===== src/rtl/led_scan_display_if.sv =====
// CPU-to-display bus: print strobe, print word, perf counters, selector.
// The CPU side drives everything; the display side only samples.
interface led_scan_display_if;
  logic        led_cpu_enable;
  logic [31:0] led_data_in;
  logic [31:0] total_cycles;
  logic [31:0] condi_branch_num;
  logic [31:0] uncondi_branch_num;
  logic [1:0]  display_sel;

  modport master (
    output led_cpu_enable,
    output led_data_in,
    output total_cycles,
    output condi_branch_num,
    output uncondi_branch_num,
    output display_sel
  );

  modport slave (
    input led_cpu_enable,
    input led_data_in,
    input total_cycles,
    input condi_branch_num,
    input uncondi_branch_num,
    input display_sel
  );
endinterface


===== src/rtl/led_scan_display.sv =====
// Eight-digit multiplexed hex display for CPU print words and counters.
// Frames are snapshotted at the digit-7 wrap so a frame never tears.
module led_scan_display #(
  parameter int unsigned SCAN_DIV = 100000
) (
  input  logic                 clk,
  input  logic                 rst,
  led_scan_display_if.slave    bus,
  output logic [7:0]           seg,
  output logic [7:0]           an,
  output logic [15:0]          print_count
);

  localparam int unsigned DW = $clog2(SCAN_DIV);
  localparam logic [DW-1:0] DIV_MAX = DW'(SCAN_DIV - 1);

  logic [31:0]   print_latch;
  logic [31:0]   frame_word;
  logic [31:0]   frame_nxt;
  logic [31:0]   src_word;
  logic [DW-1:0] div;
  logic [2:0]    idx;
  logic [2:0]    next_idx;
  logic          en_q;
  logic          tick;
  logic          wrap;

  function automatic logic [7:0] hex_seg(input logic [3:0] h);
    logic [7:0] s;
    unique case (h)
      4'h0: s = 8'hC0;
      4'h1: s = 8'hF9;
      4'h2: s = 8'hA4;
      4'h3: s = 8'hB0;
      4'h4: s = 8'h99;
      4'h5: s = 8'h92;
      4'h6: s = 8'h82;
      4'h7: s = 8'hF8;
      4'h8: s = 8'h80;
      4'h9: s = 8'h90;
      4'hA: s = 8'h88;
      4'hB: s = 8'h83;
      4'hC: s = 8'hC6;
      4'hD: s = 8'hA1;
      4'hE: s = 8'h86;
      4'hF: s = 8'h8E;
    endcase
    return s;
  endfunction

  assign tick     = (div == DIV_MAX);
  assign wrap     = tick && (idx == 3'd7);
  assign next_idx = idx + 3'd1;

  // A strobe on the wrap edge goes straight into the new frame.
  always_comb begin
    src_word = print_latch;
    unique case (bus.display_sel)
      2'd0: src_word = bus.led_cpu_enable ? bus.led_data_in
                                          : print_latch;
      2'd1: src_word = bus.total_cycles;
      2'd2: src_word = bus.condi_branch_num;
      2'd3: src_word = bus.uncondi_branch_num;
    endcase
  end

  assign frame_nxt = wrap ? src_word : frame_word;

  always_ff @(posedge clk or negedge rst) begin
    if (!rst) begin
      print_latch <= '0;
      en_q        <= 1'b0;
      print_count <= '0;
    end else begin
      en_q <= bus.led_cpu_enable;
      if (bus.led_cpu_enable)
        print_latch <= bus.led_data_in;
      if (bus.led_cpu_enable && !en_q)
        print_count <= print_count + 16'd1;
    end
  end

  always_ff @(posedge clk or negedge rst) begin
    if (!rst) begin
      div        <= '0;
      idx        <= '0;
      frame_word <= '0;
      an         <= 8'hFE;
      seg        <= 8'hC0;
    end else begin
      div <= tick ? '0 : div + 1'b1;
      if (tick) begin
        idx        <= next_idx;
        frame_word <= frame_nxt;
        an         <= ~(8'h01 << next_idx);
        seg        <= hex_seg(frame_nxt[{next_idx, 2'b00} +: 4]);
      end
    end
  end

endmodule


===== src/flat_wrapper.sv =====
// flat-port wrapper written by rule: the top's interface ports become plain ports
module led_scan_display_flat 
#(
  parameter int unsigned SCAN_DIV = 100000
)
  (clk, rst, seg, an, print_count, bus_led_cpu_enable, bus_led_data_in, bus_total_cycles, bus_condi_branch_num, bus_uncondi_branch_num, bus_display_sel);
  led_scan_display_if bus_i ();
  input  logic clk;
  input  logic rst;
  output logic [7:0] seg;
  output logic [7:0] an;
  output logic [15:0] print_count;
  input wire logic [$bits(bus_i.led_cpu_enable)-1:0] bus_led_cpu_enable;
  input wire logic [$bits(bus_i.led_data_in)-1:0] bus_led_data_in;
  input wire logic [$bits(bus_i.total_cycles)-1:0] bus_total_cycles;
  input wire logic [$bits(bus_i.condi_branch_num)-1:0] bus_condi_branch_num;
  input wire logic [$bits(bus_i.uncondi_branch_num)-1:0] bus_uncondi_branch_num;
  input wire logic [$bits(bus_i.display_sel)-1:0] bus_display_sel;
  assign bus_i.led_cpu_enable = bus_led_cpu_enable;
  assign bus_i.led_data_in = bus_led_data_in;
  assign bus_i.total_cycles = bus_total_cycles;
  assign bus_i.condi_branch_num = bus_condi_branch_num;
  assign bus_i.uncondi_branch_num = bus_uncondi_branch_num;
  assign bus_i.display_sel = bus_display_sel;
  led_scan_display #(.SCAN_DIV(SCAN_DIV)) u_core (.clk(clk), .rst(rst), .bus(bus_i), .seg(seg), .an(an), .print_count(print_count));
endmodule

===== config.mk =====
export PLATFORM = ihp-sg13g2
export DESIGN_NAME = led_scan_display_flat
export DESIGN_NICKNAME = d
export VERILOG_FILES = /design/src/rtl/led_scan_display_if.sv /design/src/rtl/led_scan_display.sv /design/src/flat_wrapper.sv
export SDC_FILE = /design/constraint.sdc
export NUM_CORES = 1
export LEC_CHECK = 0
export BUFFER_PORTS_ARGS = -buffer_cell sg13g2_buf_4
export CORE_MARGIN = 24
export CORE_UTILIZATION = 55
export CTS_BUF_LIST = sg13g2_buf_4 sg13g2_buf_8
export CTS_CLUSTER_DIAMETER = 60
export DETAILED_ROUTE_END_ITERATION = 10
export GPL_ROUTABILITY_DRIVEN = 1
export PLACE_DENSITY = 0.94
export REMOVE_ABC_BUFFERS = 1
export SLEW_MARGIN = 20
export SYNTH_ARGS = -nofsm -noshare
export SYNTH_HDL_FRONTEND = slang
export SYNTH_SLANG_ARGS = --single-unit

===== constraint.sdc =====
create_clock -name clk -period 1.8 [get_ports clk]
set_input_delay 0.09 -clock clk [delete_from_list [all_inputs] [get_ports clk]]
set_output_delay 0.09 -clock clk [all_outputs]
set_load 0.01 [all_outputs]

==> results of run 1 <==
-- power groups by stage --
stage / registers (uW) / clock network [uW] / logic, uW
floorplan: 3680 / 0 / 180
global placement: 3680 / 0 / 530
detailed placement: 3690 / 0 / 549
CTS: 3670 / 2990 / 593
global route: 3680 / 3160 / 649
finish: 3670 / 3060 / 624
-- layer usage --
layer   vias to the layer above  wire length, um  GRT usage
Metal5                        -              115          0
Metal4                       16             5371    0.03212
Metal1                     2533                -          -
Metal3                      583            14710     0.1725
Metal2                     3037            17440     0.3189
-- Yosys cell counts, types with 2 or more instances --
cell type,number,area share
mux2_1,65,0.11
nor2_1,20,0.013
and3_1,2,0.0023
mux4_1,34,0.12
and4_1,5,0.0066
o21ai_1,28,0.023
or3_1,2,0.0023
nor2b_1,4,0.0033
nor4_1,8,0.0079
nand3b_1,2,0.0023
a22oi_1,5,0.0049
inv_1,25,0.012
or2_1,8,0.0066
a221oi_1,8,0.011
a21oi_1,9,0.0074
buf_8,5,0.011
nand3_1,17,0.014
xor2_1,13,0.017
nor4_2,2,0.0039
dfrbpq_1,116,0.51
buf_1,28,0.018
xnor2_1,20,0.026
nand2b_1,6,0.0049
buf_2,7,0.0057
a21o_1,6,0.0069
nand4_1,7,0.0069
nand2_1,35,0.023
buf_4,2,0.0026
nor3_1,4,0.0033
and2_1,12,0.0098
-- layout make-up --
| cell class | instances | area share |
|---|---|---|
| flip-flops and latches | 116 | 0.3692 |
| multi-input cells | 327 | 0.3187 |
| repair buffers | 275 | 0.2235 |
| clock buffers | 49 | 0.07500 |
| inverters | 25 | 0.008831 |
| clock inverters | 12 | 0.004239 |
| tie cells | 1 | 0.0004710 |
-- stage by stage --
step                      power [uW]  area (um^2)  setup TNS (ns)    util  cells
after CTS                       7247        15040               0  0.7803    778
after detailed placement        4236        13520        -0.05841  0.7019    700
final                           7359        15410         -0.8074  0.7997    805
after global placement          4208        13520               0  0.7019    700
after floorplan                 3861        10650          -13.46       -    469
after global routing            7493        15410          -1.709  0.7997    805
-- flip-flops by register name (all words and copies together) (netlist names) --
register and cells:
u_core.frame_word 32, u_core.div 17, u_core.print_count 16, u_core.seg 7, u_core.an 8, u_core.idx 3, u_core.print_latch 32, u_core.en_q 1
-- timing repair --
item / CTS / global route
endpoints found under the setup margin: 4 / 26
hold buffers: 15 / 2
resized for setup: 6 / 35
endpoints found under the hold margin: 15 / 2
pin swaps: 5 / 24
setup buffers: 2 / 26
-- worst max-delay path, delay by kind of cell, from the launching register on --
| family | cells | cell delay, ns |
|---|---|---|
| AOI/OAI and AO/OA | 3 | 0.54 |
| DFF | 1 | 0.23 |
| buffers and inverters | 1 | 0.13 |
| muxes | 1 | 0.26 |
| and+or+nand+nor | 4 | 0.63 |
-- kinds of logic (layout without fill, tap and decap cells) --
logic type / count (synthesis) / after routing / share of synthesized area
compound gates: 56 / 56 / 0.05265
xor+xnor: 33 / 33 / 0.04331
buf+inv: 67 / 361 / 0.04971
flops: 116 / 116 / 0.5139
mux: 99 / 99 / 0.2238
other cells: 1 / 1 / 0.0006563
simple gates: 139 / 139 / 0.1160
-- how the worst max path moves through the flow --
| stage | from | endpoint | slack (ns) | depth (start not counted) |
|---|---|---|---|---|
| after floorplan | u_core.idx[1] | u_core.seg[3] | -0.85 | 8 |
| after global placement | u_core.div[2] | u_core.seg[0] | 0.11 | 8 |
| after detailed placement | u_core.div[2] | u_core.seg[1] | -0.05 | 8 |
| after CTS | u_core.idx[0] | u_core.seg[0] | 0.005 | 10 |
| after global routing | u_core.idx[2] | u_core.seg[0] | -0.16 | 9 |
| final | u_core.idx[2] | u_core.seg[0] | -0.13 | 9 |
==> flow_summary.ini, run 1 <==
[routing]
drtIter0Drc = 687
totalWireLength_um = 37640
first_pass_iters = 5
vias = 6169
drc = 0
vias_per_cell = 7.663
ant_nets = 0
wire_per_inst_um = 46.75

[clock_network]
cts_root_buf = buf_8
cts_buffer_depth = 3
cts.reportedPaths.clkPinSlew_ns = 0.02
cts_tree = done
clock_latency_ns = 0.30
cts_buffers = 49
cts_num_sinks = 116
h-tree-depth = 5

[power]
power_frac_seq = 0.499
p_sw_uw = 1374
p_clk_frac = 0.416
comb_power_share = 0.085
swShare = 0.1867
powerDensity_nw_per_um2 = 477.6
internal-power_uw = 5985
leakage_uw = 0.4167
ir_drop_uv = 6170

[global_route]
grt.total_usage = 0.1258
grt_start_max_net_pins = 17
grt_pass1_vias = 5863
grt_pass1_wl_um = 49570
grt_overflow = 0
antenna_found_initial = 0

[critical_path]
crit_chain = and3_1 > nand4_1 > buf_2 > nor3_2 > mux2_1 > a21o_2 > a221oi_1 > nor4_2 > o21ai_1
cp-start-kind = flop
worstReg2RegStart = u_core.idx[2]
ff2ff_setup_slack_ns = -0.13
worst_path_max_delay_cell = mux2_1
criticalPathCategory = flop to flop
crit_path_end_kind = flop
slowest_delay_ns = 0.26
cp_max_fo = 6
reg2reg_to = u_core.seg[0]
ff2ff_path_depth = 9
worst_ep_arrival_time_ns = 2.09
cp.required_ns = 1.96

[timing]
finalHoldViolations = 0
setup_ws_ns = -0.1345
finClkSkew_ns = 0.009057
fin_crit_sh = 1.075
worstMarginPinSlew_ns = 0.4375
final-max-slew-violation-count = 0
setup_viol = 17
clock.fmax_ghz = 0.5169
drv_fanout = 1
whs_ns = 0.01665
rsz0062_at_grt = true
slew_headroom = 0.8255
period_needed_ns = 1.935

[run]
drv_cap = 0

[placed_design]
gp_congestion = 0.6174
portBuffers = 163
dp_hpwl_um = 20940
dp_worst_setup_slack_ns = -0.05096

[yosys]
synth_cell_type_count = 36
synth_warnings = 1
syn_area_per_cell_um2 = 21.64
netlist_instances = 511
synth_ff_type = dfrbpq_1
synth_seq_cells = 116
netlist_area_um2 = 11060
ys_seq_area_frac = 0.5139

[hold_path]
hold_depth = 2
holdPathEnd = u_core.print_latch[25]
hold_path_class = primary input to flop
worst_hold_startpoint = bus_led_data_in[25]

[final_layout]
multi_input_comb_area_um2 = 4912
final_common_cell = buf_4
n_fill_cell = 566
seq_area_um2 = 5690
drive_above_1_share = 0.3329
syn2layout_area_growth_pct = 39.34
antenna_cells = 0
final_cell_mix = 166 x buf_4, 112 x dfrbpq_1, 67 x buf_1
nets = 928

[die]
die_x_um = 189.8
fp.dieH_um = 189.8
num_rows = 36
die-area_um2 = 36020
initial_core_util = 0.5739
core_um2 = 19270
ioPinCount = 165
taps = 0

[run_status]
violations = max-fanout violations, negative setup slack
status = finished with violations
Note: power is estimated with default switching activity, not from simulation.
==> run 2: changes to the inputs <==
--- a/config.mk
+++ b/config.mk
@@ -13,6 +13,7 @@
 export DETAILED_ROUTE_END_ITERATION = 10
 export GPL_ROUTABILITY_DRIVEN = 1
 export PLACE_DENSITY = 0.94
+export RECOVER_POWER = 25
 export REMOVE_ABC_BUFFERS = 1
 export SLEW_MARGIN = 20
 export SYNTH_ARGS = -nofsm -noshare
==> run 2 against run 1 <==
  * The flow still finishes with violations (max-fanout violations, negative setup slack)
  * Flip-flop and latch count unchanged
  * Register-to-register slack about the same
  * Via count increased by 0.28%
  * Critical path type unchanged
  * Critical endpoint is now u_core.seg[4]
  * Largest power group unchanged
==> flow_summary.ini, run 2 (synthesis results as in run 1) <==
[global_route]
grt_overflow = 0
grt_start_max_net_pins = 17
grt_pass1_vias = 5863
grt_pass1_wl_um = 49570
antenna_found_initial = 0
grt.total_usage = 0.1258

[die]
die-area_um2 = 36020
taps = 0
num_rows = 36
initial_core_util = 0.5739
core_um2 = 19270
die_x_um = 189.8
fp.dieH_um = 189.8
ioPinCount = 165

[critical_path]
critPathMostFrequentCell = buf_2
ff2ff_setup_slack_ns = -0.13
worst_path_max_delay_cell = dfrbpq_1
worst_ep_arrival_time_ns = 2.11
criticalPathCategory = flop to flop
crit_start = u_core.idx[2]
endpoint = u_core.seg[4]
cp.required_ns = 1.97
crit_path_end_kind = flop
cp_max_fo = 6
cp-start-kind = flop
worstReg2RegStart = u_core.idx[2]
reg2reg_to = u_core.seg[4]
slowest_delay_ns = 0.23
crit_chain = and3_1 > nand4_1 > buf_2 > nor3_2 > mux2_1 > buf_2 > a21oi_2 > buf_1 > o21ai_1 > a221oi_1 > a21oi_1
ff2ff_path_depth = 11

[routing]
first_pass_iters = 5
drtIter0Drc = 727
ant_nets = 0
vias = 6186
drc = 0
vias_per_cell = 7.684
wire_per_inst_um = 46.66
totalWireLength_um = 37560

[timing]
finClkSkew_ns = 0.009500
setup_viol = 17
slew_headroom = 0.8223
final-max-slew-violation-count = 0
period_needed_ns = 1.931
fin_crit_sh = 1.073
clock.fmax_ghz = 0.5178
finalSetupTns_ns = -1.043
drv_fanout = 1
setup_ws_ns = -0.1314
worstMarginPinSlew_ns = 0.4455
rsz0062_at_grt = true
finalHoldViolations = 0

[placed_design]
dpl-instance-area_um2 = 13520
dp_hpwl_um = 20940
gp_congestion = 0.6174
portBuffers = 163
dp_worst_setup_slack_ns = -0.05096

[clock_network]
cts_buffer_depth = 3
cts_root_buf = buf_8
cts_buffers = 49
clock_latency_ns = 0.30
cts.reportedPaths.clkPinSlew_ns = 0.02
h-tree-depth = 5
cts_tree = done
cts_num_sinks = 116

[run_status]
status = finished with violations
violations = max-fanout violations, negative setup slack

[power]
ir_drop_uv = 4441
power.total_uw = 7360
powerDensity_nw_per_um2 = 479.1
leakage_uw = 0.4173

[final_layout]
syn2layout_area_growth_pct = 38.90
final_util = 0.7972
final_area_um2 = 15360
top_regs = u_core.frame_word x32, u_core.print_latch x32, u_core.div x17
n_fill_cell = 573
final_common_cell = buf_4
antenna_cells = 0
nets = 928
drive_above_1_share = 0.3180
final_cell_mix = 157 x buf_4, 112 x dfrbpq_1, 76 x buf_1

[hold_path]
hold_depth = 2
hold_path_class = primary input to flop

[run]
drv_cap = 0
-- run 2: cell types whose count changed in the layout (fill, tap and decap cells not counted), sizes merged --
| cell | delta |
|---|---|
| buf | -3 |
| dlygate4sd2 | +3 |
-- run 2: metrics by stage --
step	hold WS, ns	std cells
after global routing	0.001114	805
final	0.01883	805
after CTS	0.0006888	778
after detailed placement	0.2761	700
after floorplan	0.1222	469
after global placement	0.2723	700
-- run 2: how the worst min path moves through the flow --
stage	start	endpoint	slack (ns)
2_1_floorplan	bus_led_cpu_enable	u_core.en_q	0.12
3_3_place_gp	u_core.div[3]	u_core.div[3]	0.27
3_5_place_dp	u_core.div[3]	u_core.div[3]	0.28
4_1_cts	bus_led_data_in[4]	u_core.print_latch[4]	0.0007
5_1_grt	bus_led_data_in[25]	u_core.print_latch[25]	0.001
6_report	bus_led_data_in[25]	u_core.print_latch[25]	0.02
-- run 2: critical path: cells and delay by family, from the launching register on --
kind                   cells  cell delay (ns)
AO/OA/AOI/OAI              4             0.45
buffers and inverters      3             0.37
flip-flops                 1             0.23
multiplexers               1             0.23
AND/OR/NAND/NOR            3             0.53
-- run 2: cell type report --
class                      instances  area (um^2)  area share
tie                                1        7.258   0.0004725
inverter                          25        136.1    0.008859
clock inverter                    12        65.32    0.004252
timing repair buffer             275         3395      0.2210
sequential                       116         5690      0.3704
multi-input combinational        327         4912      0.3197
clock buffer                      49         1156     0.07524
-- run 2: what timing repair did --
item | 4_1_cts | 5_1_grt
pin swaps | 5 | 24
hold buffers | 15 | 2
gates resized for setup | 6 | 35
endpoints found under the hold margin | 15 | 2
endpoints found under the setup margin | 4 | 26
setup buffers | 2 | 26
-- run 2: routing by layer --
| metal | global-route usage | vias up | wire [um] |
|---|---|---|---|
| Metal1 | - | 2536 | - |
| Metal2 | 0.3189 | 3053 | 17590 |
| Metal3 | 0.1725 | 576 | 14670 |
| Metal4 | 0.03212 | 21 | 5145 |
| Metal5 | 0 | - | 157 |
-- run 2: power by group --
group,switching (uW),internal (uW)
Sequential,74.6,3600
Clock,1060,2010
Combinational,247,373
Total,1380,5980
==> run 3: changes to the inputs <==
--- a/config.mk
+++ b/config.mk
@@ -7,12 +7,12 @@
 export LEC_CHECK = 0
 export BUFFER_PORTS_ARGS = -buffer_cell sg13g2_buf_4
 export CORE_MARGIN = 24
-export CORE_UTILIZATION = 55
+export CORE_UTILIZATION = 60
 export CTS_BUF_LIST = sg13g2_buf_4 sg13g2_buf_8
 export CTS_CLUSTER_DIAMETER = 60
 export DETAILED_ROUTE_END_ITERATION = 10
 export GPL_ROUTABILITY_DRIVEN = 1
-export PLACE_DENSITY = 0.94
+export PLACE_DENSITY = 0.95
 export RECOVER_POWER = 25
 export REMOVE_ABC_BUFFERS = 1
 export SLEW_MARGIN = 20
==> constraint.sdc (replaced) <==
create_clock -name clk -period 2.45 [get_ports clk]
set_input_delay 0.1225 -clock clk [delete_from_list [all_inputs] [get_ports clk]]
set_output_delay 0.1225 -clock clk [all_outputs]
set_load 0.01 [all_outputs]
==> run 3 against run 2 <==
  * The flow finishes with violations (max-fanout violations)
  * Routed wire length down 17%
  * Core utilization rose by 3.4 points
  * Count of clock-buffer cells in the layout did not move
  * Critical path type unchanged
  * Critical endpoint is now u_core.seg[1]
==> flow_summary.ini, run 3 (synthesis results as in run 1) <==
[global_route]
grt.total_usage = 0.1237
grt_start_max_net_pins = 17
grt_overflow = 0
grt_pass1_vias = 5648
antenna_found_initial = 0
grt_pass1_wl_um = 45860

[final_layout]
multi_input_comb_area_um2 = 4819
nets = 905
seq_area_um2 = 5683
final_area_um2 = 14880
drive_above_1_share = 0.2801
final_cell_mix = 195 x buf_4, 116 x dfrbpq_1, 65 x mux2_1
syn2layout_area_growth_pct = 34.57
n_fill_cell = 509
final_util = 0.8310
top_regs = u_core.frame_word x32, u_core.print_latch x32, u_core.div x17
antenna_cells = 0
final_common_cell = buf_4

[routing]
drtIter0Drc = 521
vias_per_cell = 7.173
first_pass_iters = 5
ant_nets = 0
wire_per_inst_um = 39.70
wl_metal4_um = 2850
vias = 5609
drc = 0
route.metal3.wl_um = 11670
totalWireLength_um = 31050
wirelength_metal2_um = 16470

[critical_path]
slowest_delay_ns = 0.30
crit_chain = buf_1 > buf_1 > buf_1 > mux2_1 > or2_1 > o21ai_1 > a221oi_1 > nand2_2 > buf_1 > nor4_1 > nor3_1 > o21ai_1
ff2ff_setup_slack_ns = 0.18
worst_ep_arrival_time_ns = 2.55
cp_top_family = buffers and inverters
cp_max_fo = 8
worstReg2RegStart = u_core.idx[1]
worst_path_max_delay_cell = a221oi_1
cp.required_ns = 2.73
criticalPathCategory = flop to flop
critPathMostFrequentCell = buf_1
reg2reg_to = u_core.seg[1]
ff2ff_path_depth = 12
cp-start-kind = flop
crit_path_end_kind = flop
cp_num_buf_inv = 4

[clock_network]
cts_buffers = 49
cts_root_buf = buf_4
cts_num_sinks = 116
h-tree-depth = 5
cts_resized = 0
cts_buffer_depth = 3
cts_tree = done
clock_latency_ns = 0.44
cts.reportedPaths.clkPinSlew_ns = 0.04

[die]
num_rows = 35
taps = 0
die_x_um = 183.8
fp.dieH_um = 183.8
ioPinCount = 165
core_um2 = 17910
initial_core_util = 0.6175
die-area_um2 = 33770

[run_status]
violations = max-fanout violations
status = finished with violations

[hold_path]
hold_path_class = primary input to flop
holdPathEnd = u_core.frame_word[7]
worst_hold_startpoint = bus_total_cycles[7]
hold_depth = 3

[timing]
clock.fmax_ghz = 0.4397
finalSetupTns_ns = 0
rsz0062_at_grt = false
fin_crit_sh = 0.9283
finClkSkew_ns = 0.01244
final-max-slew-violation-count = 0
slew_headroom = 0.8322
worstMarginPinSlew_ns = 0.4207
drv_fanout = 1
setup_viol = 0
finalHoldViolations = 0
period_needed_ns = 2.274

[power]
powerDensity_nw_per_um2 = 320.1
ir_drop_uv = 4436
leakage_uw = 0.3475

[placed_design]
dpl-instance-area_um2 = 13400
dp_hpwl_um = 20260
portBuffers = 163
gp_congestion = 0.5587

[run]
drv_cap = 0
## run 3: changes by cell type in the layout (fill, tap and decap cells not counted), sizes merged
cell,before,now
dlygate4sd2,3,0
dlygate4sd3,17,34
buf,304,267
## run 3: stage by stage
step	power [uW]	worst slack, ns	instances	hold WS, ns
global route	4887	0.06192	782	0.01767
detailed placement	3111	0.3892	685	0.2770
global placement	3091	0.5631	685	0.2722
finish	4764	0.1756	782	0.04705
CTS	4708	0.2585	779	0.008520
floorplan	2837	-0.1969	469	0.1547
## run 3: area by class of cell
type | instances | area share
clock inverter | 12 | 0.004389
tie | 1 | 0.0004877
clock buffer | 49 | 0.05755
timing repair buffer | 252 | 0.2228
multi-input combinational | 327 | 0.3238
inverter | 25 | 0.009144
sequential | 116 | 0.3819
## run 3: worst max path at each step
stage | start | to | slack, ns | cells after the start
2_1_floorplan | u_core.idx[1] | u_core.seg[3] | -0.20 | 8
3_3_place_gp | u_core.div[9] | u_core.seg[0] | 0.56 | 8
3_5_place_dp | u_core.div[9] | u_core.seg[1] | 0.39 | 8
4_1_cts | u_core.div[9] | u_core.seg[1] | 0.26 | 8
5_1_grt | u_core.idx[1] | u_core.seg[0] | 0.06 | 12
6_report | u_core.idx[1] | u_core.seg[1] | 0.18 | 12
## run 3: repair_timing
item                                   4_1_cts  5_1_grt
setup buffers                                0        2
hold buffers                                33        1
endpoints found under the hold margin       33        1
setup endpoints to repair                    0        2
## run 3: tightest hold or removal path, stage by stage
cell    delay, ns
buf_4        0.06
mux4_1       0.15
mux2_1       0.09
## run 3: layer usage
layer / global-route usage / up-vias / share of wire
Metal1: - / 2493 / -
Metal2: 0.3387 / 2711 / 0.53
Metal3: 0.1638 / 393 / 0.38
Metal4: 0.01467 / 12 / 0.092
Metal5: 0 / - / 0.0018
## run 3: power breakdown
part	internal [uW]	total, uW	switching, uW
sequential	2640	2690	49.3
combinational	288	458	170
clock	984	1620	635
